[config.mk]
export PLATFORM = ihp-sg13g2
export DESIGN_NAME = counter_update_arbiter
export DESIGN_NICKNAME = d
export VERILOG_FILES = /design/src/rtl/counter_arb_pkg.sv /design/src/rtl/rr_priority_select.sv /design/src/rtl/counter_update_arbiter.sv
export SDC_FILE = /design/constraint.sdc
export NUM_CORES = 1
export LEC_CHECK = 0
export BUFFER_PORTS_ARGS = -buffer_cell sg13g2_buf_2
export CAP_MARGIN = 15
export CORE_ASPECT_RATIO = 1.4
export CORE_UTILIZATION = 43
export DETAILED_ROUTE_END_ITERATION = 8
export PLACE_DENSITY_LB_ADDON = 0.2
export SLEW_MARGIN = 20
export SYNTH_ARGS = -nofsm -noshare
export SYNTH_HDL_FRONTEND = slang
export SYNTH_SLANG_ARGS = --single-unit
export TNS_END_PERCENT = 20
[constraint.sdc]
create_clock -name clk_i -period 3.5 [get_ports clk_i]
set_input_delay 0.7 -clock clk_i [delete_from_list [all_inputs] [get_ports clk_i]]
set_output_delay 0.7 -clock clk_i [all_outputs]
set_load 0.05 [all_outputs]
[src/rtl/counter_arb_pkg.sv]
// Shared types and widths for the packet_counter update arbiter.
// State encoding and counter widths live here so sub-blocks and checkers agree.
package counter_arb_pkg;

    typedef enum logic [1:0] {
        ST_INIT = 2'd0,
        ST_ARB  = 2'd1,
        ST_GAP  = 2'd2
    } arb_state_t;

    // Hold covers INIT_HOLD up to 65535, gap covers ISSUE_GAP up to 255.
    localparam int HOLD_W = 16;
    localparam int GAP_W  = 8;

    function automatic int idx_width(input int n);
        return (n > 1) ? $clog2(n) : 1;
    endfunction

endpackage

[src/rtl/rr_priority_select.sv]
// Round-robin priority search: first asserted request at or above ptr, wrapping.
// Produces a one-hot grant, its index and an any-request flag.
module rr_priority_select #(
    parameter int NUM_REQ = 4,
    parameter int IDX_W   = 2
) (
    input  logic [NUM_REQ-1:0] req,
    input  logic [IDX_W-1:0]   ptr,
    output logic [NUM_REQ-1:0] grant,
    output logic [IDX_W-1:0]   idx,
    output logic               any_valid
);

    int k;

    always_comb begin
        grant     = '0;
        idx       = '0;
        any_valid = 1'b0;
        k         = 0;
        for (int i = 0; i < NUM_REQ; i++) begin
            k = int'(ptr) + i;
            if (k >= NUM_REQ) k = k - NUM_REQ;
            if (!any_valid && req[k]) begin
                any_valid = 1'b1;
                grant[k]  = 1'b1;
                idx       = IDX_W'(k);
            end
        end
    end

endmodule

[src/rtl/counter_update_arbiter.sv]
// Shares one packet_counter update port among NUM_REQ RX handlers with a
// round-robin grant, a post-reset hold-off and a minimum spacing between updates.
module counter_update_arbiter
    import counter_arb_pkg::*;
#(
    parameter int NUM_REQ           = 4,
    parameter int QUEUE_ID_WIDTH    = 1,
    parameter int PACKET_SIZE_WIDTH = 1,
    parameter int ISSUE_GAP         = 6,
    parameter int INIT_HOLD         = 8
) (
    input  logic                                 clk_i,
    input  logic                                 rst_i,
    input  logic [NUM_REQ-1:0]                   req_valid_i,
    input  logic [NUM_REQ*QUEUE_ID_WIDTH-1:0]    req_c_id_i,
    input  logic [NUM_REQ*PACKET_SIZE_WIDTH-1:0] req_p_len_i,
    output logic [NUM_REQ-1:0]                   req_ready_o,
    output logic [QUEUE_ID_WIDTH-1:0]            c_id_o,
    output logic [PACKET_SIZE_WIDTH-1:0]         p_len_o,
    output logic                                 count_o,
    output logic                                 busy_o
);

    localparam int IDX_W = idx_width(NUM_REQ);

    arb_state_t         state;
    arb_state_t         state_next;
    logic [HOLD_W-1:0]  hold_cnt;
    logic [GAP_W-1:0]   gap_cnt;
    logic [IDX_W-1:0]   rr_ptr;
    logic [IDX_W-1:0]   ptr_next;
    logic [IDX_W-1:0]   win_idx;
    logic [NUM_REQ-1:0] grant;
    logic               any_valid;
    logic               transfer;

    rr_priority_select #(
        .NUM_REQ (NUM_REQ),
        .IDX_W   (IDX_W)
    ) u_select (
        .req       (req_valid_i),
        .ptr       (rr_ptr),
        .grant     (grant),
        .idx       (win_idx),
        .any_valid (any_valid)
    );

    // Ready is only ever offered to the winner, so valid&ready reduces to this.
    assign transfer = (state == ST_ARB) && any_valid;
    assign ptr_next = (win_idx == IDX_W'(NUM_REQ - 1)) ? '0 : win_idx + 1'b1;

    always_ff @(posedge clk_i) begin
        if (rst_i) state <= ST_INIT;
        else       state <= state_next;
    end

    always_comb begin
        state_next = state;
        case (state)
            ST_INIT: if (hold_cnt <= HOLD_W'(1)) state_next = ST_ARB;
            ST_ARB:  if (any_valid && (ISSUE_GAP > 1)) state_next = ST_GAP;
            ST_GAP:  if (gap_cnt <= GAP_W'(1)) state_next = ST_ARB;
            default: state_next = ST_INIT;
        endcase
    end

    always_comb begin
        req_ready_o = (state == ST_ARB) ? grant : '0;
        busy_o      = (state != ST_ARB);
    end

    always_ff @(posedge clk_i) begin
        if (rst_i) begin
            hold_cnt <= HOLD_W'(INIT_HOLD);
            gap_cnt  <= '0;
            rr_ptr   <= '0;
            count_o  <= 1'b0;
            c_id_o   <= '0;
            p_len_o  <= '0;
        end else begin
            count_o <= transfer;
            if ((state == ST_INIT) && (hold_cnt > HOLD_W'(1)))
                hold_cnt <= hold_cnt - 1'b1;
            if (transfer) begin
                // Loading ISSUE_GAP-1 and leaving at 1 spaces pulses exactly ISSUE_GAP apart.
                gap_cnt <= GAP_W'(ISSUE_GAP - 1);
                rr_ptr  <= ptr_next;
                c_id_o  <= req_c_id_i[int'(win_idx)*QUEUE_ID_WIDTH +: QUEUE_ID_WIDTH];
                p_len_o <= req_p_len_i[int'(win_idx)*PACKET_SIZE_WIDTH +: PACKET_SIZE_WIDTH];
            end else if ((state == ST_GAP) && (gap_cnt > GAP_W'(1))) begin
                gap_cnt <= gap_cnt - 1'b1;
            end
        end
    end

endmodule

# Word-level counts from Yosys, hierarchy flattened
# Index checks and enable logic that the tools add are counted.
# op_classes
n_mux	44
eq_ne	7
n_lt_le_gt_ge	16
shifts	2
n_addsub	10
bitwise	3
n_reduce_logical	17
# op_table
cell	n
$ge 32x1->1 const B	4
$lt 32x4->1 const B	4
$mux 32	4
$ge 32x4->1 const B	3
$sub 32x4->32 const B	3
$mux 4	5
$gt 16x1->1 const B	1
$le 16x1->1 const B	1
$mux 1	16
$mux 2	8
$sub 16x1->16 const B	1
$or 4x4->4	3
$logic_and 1x1->1	10
$bmux 1 s2	4
$demux 1 s2	4
$gt 8x1->1 const B	1
$le 8x1->1 const B	1
$shiftx 4x3->1	2
$sub 8x1->8 const B	1
$add 2x2->3 const B	2
$mux 3	2
$ne 2x2->1 const B	3
$pmux 2 s3	1
$eq 2x2->1 const B	2
other kinds (11)	13
# word_totals
regBits	31
input_bits	14
wordCells	107

# Depth between registers and ports, before layout
# Gate-level depths: netlist of the first run.
# depth
depth_word	17
ltp_mapped	6
ltp_nobuf	5

# By module
# From an unflattened synthesis of the first run, not the netlist that was laid out.
# hier_totals
hier_cells	222
hier_area_um2	3480.0
# modules_own_cells
mod	seq_area_each_um2	cells_each	area_per_inst_um2	n_inst
counter_update_arbiter	1518.7	189	3153.4	1
rr_priority_select	0.0	33	326.6	1

# Worst setup path before layout of the first run
# No wires, ideal clock.
# synth_timing
kind	input to output
from	input port req_valid_i[2]
to	output port req_ready_o[3]
n_path_buf	1
setup_slack_ps	1287
path_stages	5
t_arrival_ps	1513
t_required_ps	2800
cell_sequence	buf_1 > or4_1 > nand2_1 > nor4_1 > and2_1
# synth_via
elab_chain_cells	14
# synth_rtl
item	line_no	rtl
start, declared	counter_update_arbiter.sv:14	input logic [NUM_REQ-1:0] req_valid_i,
$bmux 1 s2	rr_priority_select.sv:24	if (!any_valid && req[k]) begin
$mux 1 (not written as such) (2 in a row)	rr_priority_select.sv:24	
$mux 1	rr_priority_select.sv:24	
$logic_not 1->1	rr_priority_select.sv:24	
$logic_and 1x1->1	rr_priority_select.sv:24	
$mux 1	rr_priority_select.sv:24	
$logic_not 1->1	rr_priority_select.sv:24	
$logic_and 1x1->1	rr_priority_select.sv:24	
$mux 1	rr_priority_select.sv:24	
$logic_not 1->1	rr_priority_select.sv:24	
$logic_and 1x1->1	rr_priority_select.sv:24	
$mux 4 *	rr_priority_select.sv:24	
$mux 4 *	counter_update_arbiter.sv:68	req_ready_o = (state == ST_ARB) ? grant : '0;
end, declared	counter_update_arbiter.sv:17	output logic [NUM_REQ-1:0] req_ready_o,
# Every way passes the cells marked *; elsewhere a longest branch is shown, timed or not. The select of a mux whose other input is x is not followed.

# Final worst setup path of the first run
# Ends and elaborated chain as after synthesis.

==> parameters.txt, run 1 <==
Parameter                              Value

Logic synthesis
  Netlist cell types ... 28
  Synth Flop Type ... dfrbpq_1
  Cell area after technology mapping ... around 0.0033 mm2
  Yosys reg bits ... 31
  Total number of yosys warnings ... 1
  Sequential-to-total area share from yosys stat ... 0.4629
  Synthesized area per cell ... 14.91 um2
  Synthesized netlist cell count ... 220

Power
  Largest vdd supply drop ... 1.573 mV
  Share of total power in combinational logic ... 0.273
  Sequential share of power ... 0.562
  Static leakage power ... 219.3 nW
  Switching pwr ... roughly 280 uW
  Cell Int Power ... between 700 and 800 uW
  Clock power frac ... 0.165
  Switching power as a share of total power ... 0.2692
  PwrDens ... 273.8 mW/mm2

Global routing
  Grt Metal2 use ... 0.1460
  Initial antenna violation count ... 0
  GR Util Metal3 ... 0.07163
  Leftover overflow at the end of global routing ... 0
  Global-route usage over all layers ... 0.05188
  Global-route wire length before repair ... about 8600 um
  Global routing usage on Metal4 ... 0
  GRT busiest layer ... Metal2
  Vias in the first global route ... 1492
  Maximum number of pins on one net before global-route repair ... 9

Place
  Total of buffers placed on input and output ports ... 21
  Placer congestion estimate ... a little under 0.5
  Dpl ws ... 1.117 ns
  DPL Wire Length ... 4176 um
  Number of cells in the design after placement ... 275
  Placed Area ... 0.003714 mm2

STA
  Total count of hold-check failures in the final report ... 0
  Final Cycle Share ... 0.6830
  Number of max-fanout violations in the final report ... 0
  Upper clock frequency limit ... roughly 0.42 GHz
  Post-layout min period ... 2.391 ns
  Fin. max-slew vios ... 0
  Worst Setup Slack, final ... 1.109 ns
  Aggregate negative setup slack ... 0 ns
  Normalized max-slew margin ... 0.8429
  Setup repair after global routing missed its margin ... no
  Final setup violation count ... 0
  Worst slew pin tran ... 0.3940 ns
  Setup skew after layout ... 0.004823 ns

Setup path
  Capturing point of the worst reg2reg path ... hold_cnt[14]
  Cell at the slowest stage of the critical path ... nor4_1
  Worst EP required ... 2.80 ns
  Startpoint-to-endpoint class of the critical path ... in -> out
  Register-to-Register Setup Slack ... between 2 and 2.5 ns
  Worst stage delay on the critical path ... between 0.2 and 0.25 ns
  Family with the most delay on the worst path ... simple AND/OR/NAND/NOR gates
  Cells on worst reg2reg path ... 6
  Start point of the critical path ... req_valid_i[2]
  Critical path capture point ... req_ready_o[3]
  Critical-path cell list ... buf_2, buf_1, or4_1, nand2_1, nor4_1, and2_1, buf_2
  Number of buffers and inverters on the critical path ... 3
  Crit path max fanout ... 7
  Type of element launching the critical path ... input pin
  Sort of element at the end of the critical path ... output port
  Cell repeated most along the worst path ... buf_2
  Worst path depth ... 7
  Critical Path AT ... 1.69 ns
  Source of the worst register-to-register timing path ... state[1]

Clock network
  Longest Clk Path Bufs ... 2
  Post-CTS clock slew at the launch and capture registers of the worst setup and hold paths ... 0.04 ns
  Hold-fix buffer count after cts ... 0
  Clk sink count ... 31
  Later-pin clock latency in the skew report ... 0.22 ns
  Cts bufs inserted ... 9
  Number of levels the H-tree was split into ... 3
  Post_cts resized ... 0
  Root buffer cell ... buf_4
  CTS tree ... done
  Post-CTS Repair Setup Buffers ... 0

Die
  Die Wd ... around 110 um
  Starting Density ... 0.4545
  Die Outline Area ... 0.01505 mm2
  Total core area ... around 0.0072 mm2
  DIE HEIGHT ... 138.3 um
  Count of boundary I/O pins ... 22
  Number of tap cells inserted ... 0
  Core Rows ... 26

Final layout
  Cell Count, Final, Fillers Out ... 285
  Post-layout net count ... 300
  Diodes inserted ... 0
  Highest-count cells in the layout ignoring fill and taps ... dfrbpq_1 (31), tiehi (31), nor2_1 (25), a21oi_1 (25), buf_2 (21)
  Cell area after layout ... 0.003850 mm2
  Core occupancy in the finished layout ... 0.5334
  Relative area change from synthesis to final layout ... 17.37%
  Fraction of final layout cells with drive strength greater than 1 ... 0.1298
  Fill cell count ... 451

Flow run
  Count of max-cap constraint violations ... 0

Routing
  DRC violation total after the first TritonRoute iteration ... 90
  Vias ... 1562
  Length of the first detailed-routing pass in iterations ... 4
  DRC Markers ... 0
  Drt wl/cell ... between 15 and 20 um
  Remaining antenna violation count after routing ... 0
  Detailed Route WL ... 5325 um
  Avg Vias per Cell ... about 5.5

Worst hold path
  Class of the tightest hold or removal check ... reg -> reg
  Number of cells on the worst hold path ... 2

Run status
  Status ... completed
[area by class of cell]
| cell class | instances | area [um2] | area share |
|---|---|---|---|
| inverter | 16 | 87.09 | 0.02262 |
| tie | 31 | 225.0 | 0.05844 |
| multi-input combinational | 167 | 1628 | 0.4227 |
| sequential | 31 | 1519 | 0.3944 |
| clock buffer | 9 | 130.6 | 0.03393 |
| timing repair buffer | 30 | 255.8 | 0.06645 |
| clock inverter | 1 | 5.443 | 0.001414 |
[metal layers]
metal   wire [um]  vias to the layer above
Metal4         55                        0
Metal2       3229                      659
Metal3       2041                       14
Metal1          -                      889
Metal5          0                        -
[power by group through the flow]
stage	combinational [mW]	sequential [mW]	clock, mW
after floorplan	0.220	0.594	0
after global placement	0.286	0.597	0
after detailed placement	0.288	0.598	0
after CTS	0.289	0.593	0.179
after global routing	0.321	0.599	0.196
final	0.288	0.593	0.174
[worst min-delay path by stage]
stage                from    endpoint  slack (ns)
2_1_floorplan  gap_cnt[7]  gap_cnt[7]        0.26
6_report       gap_cnt[7]  gap_cnt[7]        0.28
5_1_grt        gap_cnt[7]  gap_cnt[7]        0.31
3_3_place_gp   gap_cnt[7]  gap_cnt[7]        0.27
3_5_place_dp   gap_cnt[7]  gap_cnt[7]        0.27
4_1_cts        gap_cnt[7]  gap_cnt[7]        0.28
[cells in the mapped netlist (3+ instances only)]
| cell type | number | area [um2] |
|---|---|---|
| or2_1 | 3 | 27.22 |
| nor4_1 | 5 | 54.43 |
| a221oi_1 | 5 | 72.58 |
| dfrbpq_1 | 31 | 1519 |
| and3_1 | 4 | 50.80 |
| nor2_1 | 25 | 181.4 |
| nor3_1 | 12 | 108.9 |
| o21ai_1 | 13 | 117.9 |
| inv_1 | 16 | 87.09 |
| a21oi_1 | 25 | 226.8 |
| nor2b_1 | 6 | 54.43 |
| nand3b_1 | 6 | 76.20 |
| nand2b_1 | 9 | 81.65 |
| nand3_1 | 8 | 72.58 |
| xnor2_1 | 9 | 130.6 |
| buf_1 | 3 | 21.77 |
| nand4_1 | 3 | 32.66 |
| and2_1 | 7 | 63.50 |
| nand2_1 | 17 | 123.4 |
[per-stage QoR]
step | hold WS, ns | power, mW
6_report | 0.2814 | 1.054
5_1_grt | 0.3070 | 1.116
4_1_cts | 0.2841 | 1.062
3_5_place_dp | 0.2730 | 0.8863
3_3_place_gp | 0.2704 | 0.8827
2_1_floorplan | 0.2572 | 0.8147
[registers in the layout, summed over array words and instances (netlist names)]
name,cells
gap_cnt,8
state,2
rr_ptr,2
hold_cnt,16
c_id_o,1
p_len_o,1
count_o,1
[worst min-delay path: cells and delay by family, from the launching register on]
kind | cells | cell delay, ns
buffers and inverters | 1 | 0.04
AND/OR/NAND/NOR | 1 | 0.04
flip-flops | 1 | 0.17
[kinds of logic after synthesis]
logic type | share of synthesized area
buffers and inverters | 0.03872
AO/OA/AOI/OAI | 0.1305
other | 0.002212
XOR/XNOR | 0.04425
AND/OR/NAND/NOR | 0.3214
flip-flops | 0.4629
(Power assumes the default switching activity.)
==> run 2: changes to the inputs <==
==> constraint.sdc (replaced) <==
create_clock -name clk_i -period 2.2 [get_ports clk_i]
set_input_delay 0.44 -clock clk_i [delete_from_list [all_inputs] [get_ports clk_i]]
set_output_delay 0.44 -clock clk_i [all_outputs]
set_load 0.05 [all_outputs]
==> run 2 against run 1 <==
Highest routed layer unchanged. Clock-buffer cell count stayed put. Total power is 59% higher. Sequential share of layout area is 0.074 points lower. Global-route usage is 0.22 points higher. Sequential cell count stayed put. Hold slack better by 0.0089 ns. Sequential power is 58% higher. Cell area is 0.19% higher. Worst setup slack worse by 0.66 ns. Clock skew is 0.0018 ns lower. Final cell count is 0.35% higher.
==> parameters.txt, run 2 (same netlist as run 1, synthesis figures left out) <==
Parameter                              Value

Run status
  Status ... completed

Die
  Core Rows ... 26
  Starting Density ... 0.4545
  Count of boundary I/O pins ... 22
  DIE HEIGHT ... 138.3 um
  Total core area ... 0.007218 mm2
  Die Wd ... approximately 110 um
  Number of tap cells inserted ... 0
  Die Outline Area ... 0.01505 mm2

Setup path
  Register-to-Register Setup Slack ... 0.78 ns
  Critical Path AT ... 1.31 ns
  Cells on worst reg2reg path ... 6
  Type of element launching the critical path ... input pin
  Cell repeated most along the worst path ... buf_2
  Crit path max fanout ... 8
  Worst EP required ... ~1.8 ns
  Family with the most delay on the worst path ... simple AND/OR/NAND/NOR gates
  Start point of the critical path ... req_valid_i[1]
  Worst stage delay on the critical path ... 0.20 ns
  Capturing point of the worst reg2reg path ... hold_cnt[14]
  Startpoint-to-endpoint class of the critical path ... in -> out
  Source of the worst register-to-register timing path ... state[1]
  Number of buffers and inverters on the critical path ... 3
  Critical-path cell list ... buf_2, buf_1, nand2b_1, a21oi_1, nor4_1, and2_1, buf_2
  Critical path capture point ... req_ready_o[3]
  Cell at the slowest stage of the critical path ... nor4_1
  Worst path depth ... 7
  Sort of element at the end of the critical path ... output port

Final layout
  Max reg flops ... 16
  Fill cell count ... 445
  Highest-count cells in the layout ignoring fill and taps ... dfrbpq_1 (31), tiehi (31), nor2_1 (25), a21oi_1 (25), buf_2 (21)
  Sequential cell area in the final layout ... 0.001519 mm2
  Register name with the most flops ... hold_cnt
  Diodes inserted ... 0
  Post-layout net count ... around 300
  Registers with the highest flip-flop counts ... hold_cnt x16, gap_cnt x8
  Relative area change from synthesis to final layout ... 17.59%
  Multi-input gate area in the final layout ... 0.001628 mm2
  Fraction of final layout cells with drive strength greater than 1 ... 0.1294

STA
  Aggregate negative setup slack ... 0 ns
  Number of max-fanout violations in the final report ... 0
  Fin. max-slew vios ... 0
  Setup repair after global routing missed its margin ... no
  Worst slew pin tran ... ~0.41 ns
  Setup skew after layout ... slightly above 0.003 ns
  Post-layout min period ... 1.750 ns
  Upper clock frequency limit ... approximately 0.57 GHz
  Final setup violation count ... 0
  Final Cycle Share ... 0.7955
  Total count of hold-check failures in the final report ... 0
  Normalized max-slew margin ... 0.8368

Worst hold path
  Number of cells on the worst hold path ... 2
  Class of the tightest hold or removal check ... reg -> reg

Routing
  DRC Markers ... 0
  Drt wl/cell ... between 15 and 20 um
  Routed length on Metal4 ... 130 um
  DRC violation total after the first TritonRoute iteration ... 62
  Detailed Route WL ... 5285 um
  Metal2 Routed Length ... 3119 um
  Avg Vias per Cell ... around 5.4
  Total Metal3 wirelength after detailed routing ... 2036 um
  Vias ... 1556
  Highest routed layer ... Metal4
  Length of the first detailed-routing pass in iterations ... 4
  Remaining antenna violation count after routing ... 0

Clock network
  Post_cts resized ... 0
  Longest Clk Path Bufs ... 2
  Hold-fix buffer count after cts ... 0
  Post-CTS clock slew at the launch and capture registers of the worst setup and hold paths ... 0.03 ns
  Cts bufs inserted ... 9
  Root buffer cell ... buf_4
  Later-pin clock latency in the skew report ... between 0.2 and 0.25 ns
  Post-CTS Repair Setup Buffers ... 0
  Number of levels the H-tree was split into ... 3
  CTS tree ... done
  Clk sink count ... 31

Global routing
  Maximum number of pins on one net before global-route repair ... 9
  Global-route usage over all layers ... 0.05412
  Leftover overflow at the end of global routing ... 0
  Initial antenna violation count ... 0
  Global-route wire length before repair ... 9136 um
  Vias in the first global route ... about 1600

Power
  Overall power ... 1.681 mW
  PwrDens ... about 440 mW/mm2
  Largest vdd supply drop ... 2.115 mV
  Static leakage power ... 219.0 nW

Flow run
  Count of max-cap constraint violations ... 0

Place
  Placer congestion estimate ... 0.4926
  Total of buffers placed on input and output ports ... 21
  DPL Wire Length ... 4125 um
==> run 2: final cells by class <==
class / count / area share
timing repair buffer: 31 / 0.06820
tie: 31 / 0.05833
clock buffer: 9 / 0.03387
inverter: 16 / 0.02258
multi-input combinational: 167 / 0.4219
sequential: 31 / 0.3937
clock inverter: 1 / 0.001411
==> run 2: layer usage <==
layer	global-route usage	up-vias
Metal1	-	889
Metal2	0.1530	645
Metal3	0.07421	22
Metal4	0	0
Metal5	0	-
==> run 2: through the flow <==
stage | instances | setup WS [ns] | hold WS, ns | util | instance area [um2]
after detailed placement | 276 | 0.4579 | 0.2744 | 0.5156 | 3721
final | 286 | 0.4498 | 0.2903 | 0.5344 | 3857
after floorplan | 250 | 0.5070 | 0.2572 | - | 3498
after global placement | 276 | 0.4606 | 0.2712 | 0.5156 | 3721
after CTS | 286 | 0.4557 | 0.2941 | 0.5344 | 3857
after global routing | 286 | 0.3231 | 0.3094 | 0.5344 | 3857
==> run 2: worst reg2reg max path, stage by stage, from the launching register on <==
cell and delay [ns]:
dfrbpq_1 0.21, nor3_1 0.27, nand2_1 0.27, buf_1 0.17, nor4_1 0.19, nand3b_1 0.12
a21oi_1 0.07
==> run 2: worst min path at each step <==
| stage | from | endpoint | slack (ns) |
|---|---|---|---|
| floorplan | gap_cnt[7] | gap_cnt[7] | 0.26 |
| global placement | gap_cnt[7] | gap_cnt[7] | 0.27 |
| detailed placement | gap_cnt[7] | gap_cnt[7] | 0.27 |
| CTS | gap_cnt[7] | gap_cnt[7] | 0.29 |
| global route | gap_cnt[7] | gap_cnt[7] | 0.31 |
| finish | gap_cnt[7] | gap_cnt[7] | 0.29 |
==> run 2: power by group <==
group	internal, mW	switching (mW)
Sequential	0.887	0.0524
Clock	0.150	0.128
Combinational	0.189	0.274
==> run 3: changes to the inputs <==
==> constraint.sdc (replaced) <==
create_clock -name clk_i -period 1.8 [get_ports clk_i]
set_input_delay 0.36 -clock clk_i [delete_from_list [all_inputs] [get_ports clk_i]]
set_output_delay 0.36 -clock clk_i [all_outputs]
set_load 0.05 [all_outputs]
==> run 3 against run 2 <==
Clock skew is 0.0018 ns higher. Utilization is 0.15 points higher. Global-route usage hardly changed. Final cell count is 0.35% higher. Sequential power is 22% higher. Total power is 22% higher. Critical endpoint unchanged. Largest cell class unchanged.
==> parameters.txt, run 3 (same netlist as run 1, synthesis figures left out) <==
Parameter                              Value

Run status
  Status ... completed

Final layout
  Fraction of final layout cells with drive strength greater than 1 ... 0.1324
  Multi-input gate area in the final layout ... 0.001631 mm2
  Registers with the highest flip-flop counts ... hold_cnt x16, gap_cnt x8
  Post-layout net count ... between 300 and 400
  Highest-count cells in the layout ignoring fill and taps ... dfrbpq_1 (31), tiehi (31), nor2_1 (25), a21oi_1 (25), buf_2 (21)
  Max reg flops ... 16
  Relative area change from synthesis to final layout ... 17.92%
  Sequential cell area in the final layout ... between 0.0015 and 0.002 mm2
  Fill cell count ... 442
  Core occupancy in the finished layout ... 0.5359
  Register name with the most flops ... hold_cnt
  Diodes inserted ... 0

STA
  Worst slew pin tran ... 0.4231 ns
  Fin. max-slew vios ... 0
  Setup repair after global routing missed its margin ... no
  Upper clock frequency limit ... 0.6226 GHz
  Final setup violation count ... 0
  Aggregate negative setup slack ... 0 ns
  Setup skew after layout ... 0.004805 ns
  Post-layout min period ... 1.606 ns
  Number of max-fanout violations in the final report ... 0
  Total count of hold-check failures in the final report ... 0
  Normalized max-slew margin ... 0.8313
  Final Cycle Share ... 0.8923

Setup path
  Worst stage delay on the critical path ... 0.26 ns
  Cell at the slowest stage of the critical path ... dfrbpq_1
  Source of the worst register-to-register timing path ... hold_cnt[2]
  Critical-path cell list ... nand2b_1, a21oi_1, nor4_1, and2_1, buf_2
  Type of element launching the critical path ... flop
  Start point of the critical path ... rr_ptr[0]
  Sort of element at the end of the critical path ... output port
  Startpoint-to-endpoint class of the critical path ... reg -> out
  Crit path max fanout ... 8
  Cells on worst reg2reg path ... 6
  Worst EP required ... 1.44 ns
  Critical Path AT ... 1.25 ns

Routing
  Metal2 Routed Length ... 3050 um
  Length of the first detailed-routing pass in iterations ... 4
  Routed length on Metal4 ... 240 um
  Highest routed layer ... Metal4
  Drt wl/cell ... 18.61 um
  Vias ... between 1500 and 2000
  Avg Vias per Cell ... 5.620
  DRC violation total after the first TritonRoute iteration ... 95
  DRC Markers ... 0
  Total Metal3 wirelength after detailed routing ... 2051 um
  Remaining antenna violation count after routing ... 0
  Detailed Route WL ... 5342 um

Die
  Core Rows ... 26
  DIE HEIGHT ... 138.3 um
  Die Wd ... 108.8 um
  Total core area ... around 0.0072 mm2
  Starting Density ... 0.4545
  Count of boundary I/O pins ... 22
  Die Outline Area ... approximately 0.015 mm2
  Number of tap cells inserted ... 0

Power
  Overall power ... 2.050 mW
  PwrDens ... 530.1 mW/mm2
  Largest vdd supply drop ... 3.799 mV
  Static leakage power ... 218.4 nW

Global routing
  Maximum number of pins on one net before global-route repair ... 9
  Vias in the first global route ... ~1600
  Global-route usage over all layers ... 0.05426
  Initial antenna violation count ... 0
  Leftover overflow at the end of global routing ... 0
  Global-route wire length before repair ... 9064 um

Clock network
  Longest Clk Path Bufs ... 2
  Root buffer cell ... buf_4
  Cts bufs inserted ... 9
  CTS tree ... done
  Clk sink count ... 31
  Later-pin clock latency in the skew report ... around 0.22 ns
  Post-CTS Repair Setup Buffers ... 0
  Post-CTS clock slew at the launch and capture registers of the worst setup and hold paths ... 0.04 ns
  Number of levels the H-tree was split into ... 3

Worst hold path
  Number of cells on the worst hold path ... 2
  Class of the tightest hold or removal check ... in -> reg
  Worst hold start ... rst_i

Place
  DPL Wire Length ... 4192 um
  Placer congestion estimate ... about 0.5
  Total of buffers placed on input and output ports ... 21

Flow run
  Count of max-cap constraint violations ... 0
-- run 3: cell count changes in the layout (fill, tap and decap cells not counted), sizes merged --
| cell | before | now |
|---|---|---|
| buf | 40 | 41 |
-- run 3: final timing paths --
check	end	slack [ns]
worst max-delay path	req_ready_o[3]	0.19
worst min-delay path	hold_cnt[7]	0.28
worst max register to register	hold_cnt[14]	0.44
worst min register to register	gap_cnt[7]	0.29
-- run 3: layer usage --
metal / track usage / vias up
Metal5: 0 / -
Metal4: 0 / 0
Metal3: 0.07633 / 46
Metal2: 0.1508 / 677
Metal1: - / 890
-- run 3: report_power, final --
group,switching [mW],internal (mW)
Combinational,0.327,0.237
Clock,0.151,0.184
Sequential,0.0675,1.08
Total,0.545,1.51
-- run 3: timing repair --
action,CTS,global route
setup endpoints to repair,0,1
resized for setup,0,1
hold buffers,0,0
-- run 3: through the flow --
step	hold WS [ns]	setup WS [ns]	area, um2	instances
final	0.2788	0.1938	3868	287
after global routing	0.2681	0.06336	3868	287
after global placement	0.2724	0.2893	3729	277
after detailed placement	0.2770	0.2756	3729	277
after CTS	0.2703	0.1129	3865	287
after floorplan	0.2572	0.2670	3498	250
-- run 3: worst max-delay path, delay by kind of cell, from the launching register on --
family,cells,cell delay [ns]
flip-flops,1,0.26
buffers and inverters,1,0.14
AO/OA/AOI/OAI,1,0.12
AND/OR/NAND/NOR,3,0.51
-- run 3: area by class of cell --
cell class                 count  share of cell area
multi-input combinational    167              0.4217
sequential                    31              0.3926
timing repair buffer          32             0.06989
tie                           31             0.05816
clock inverter                 1            0.001407
inverter                      16             0.02251
clock buffer                   9             0.03377
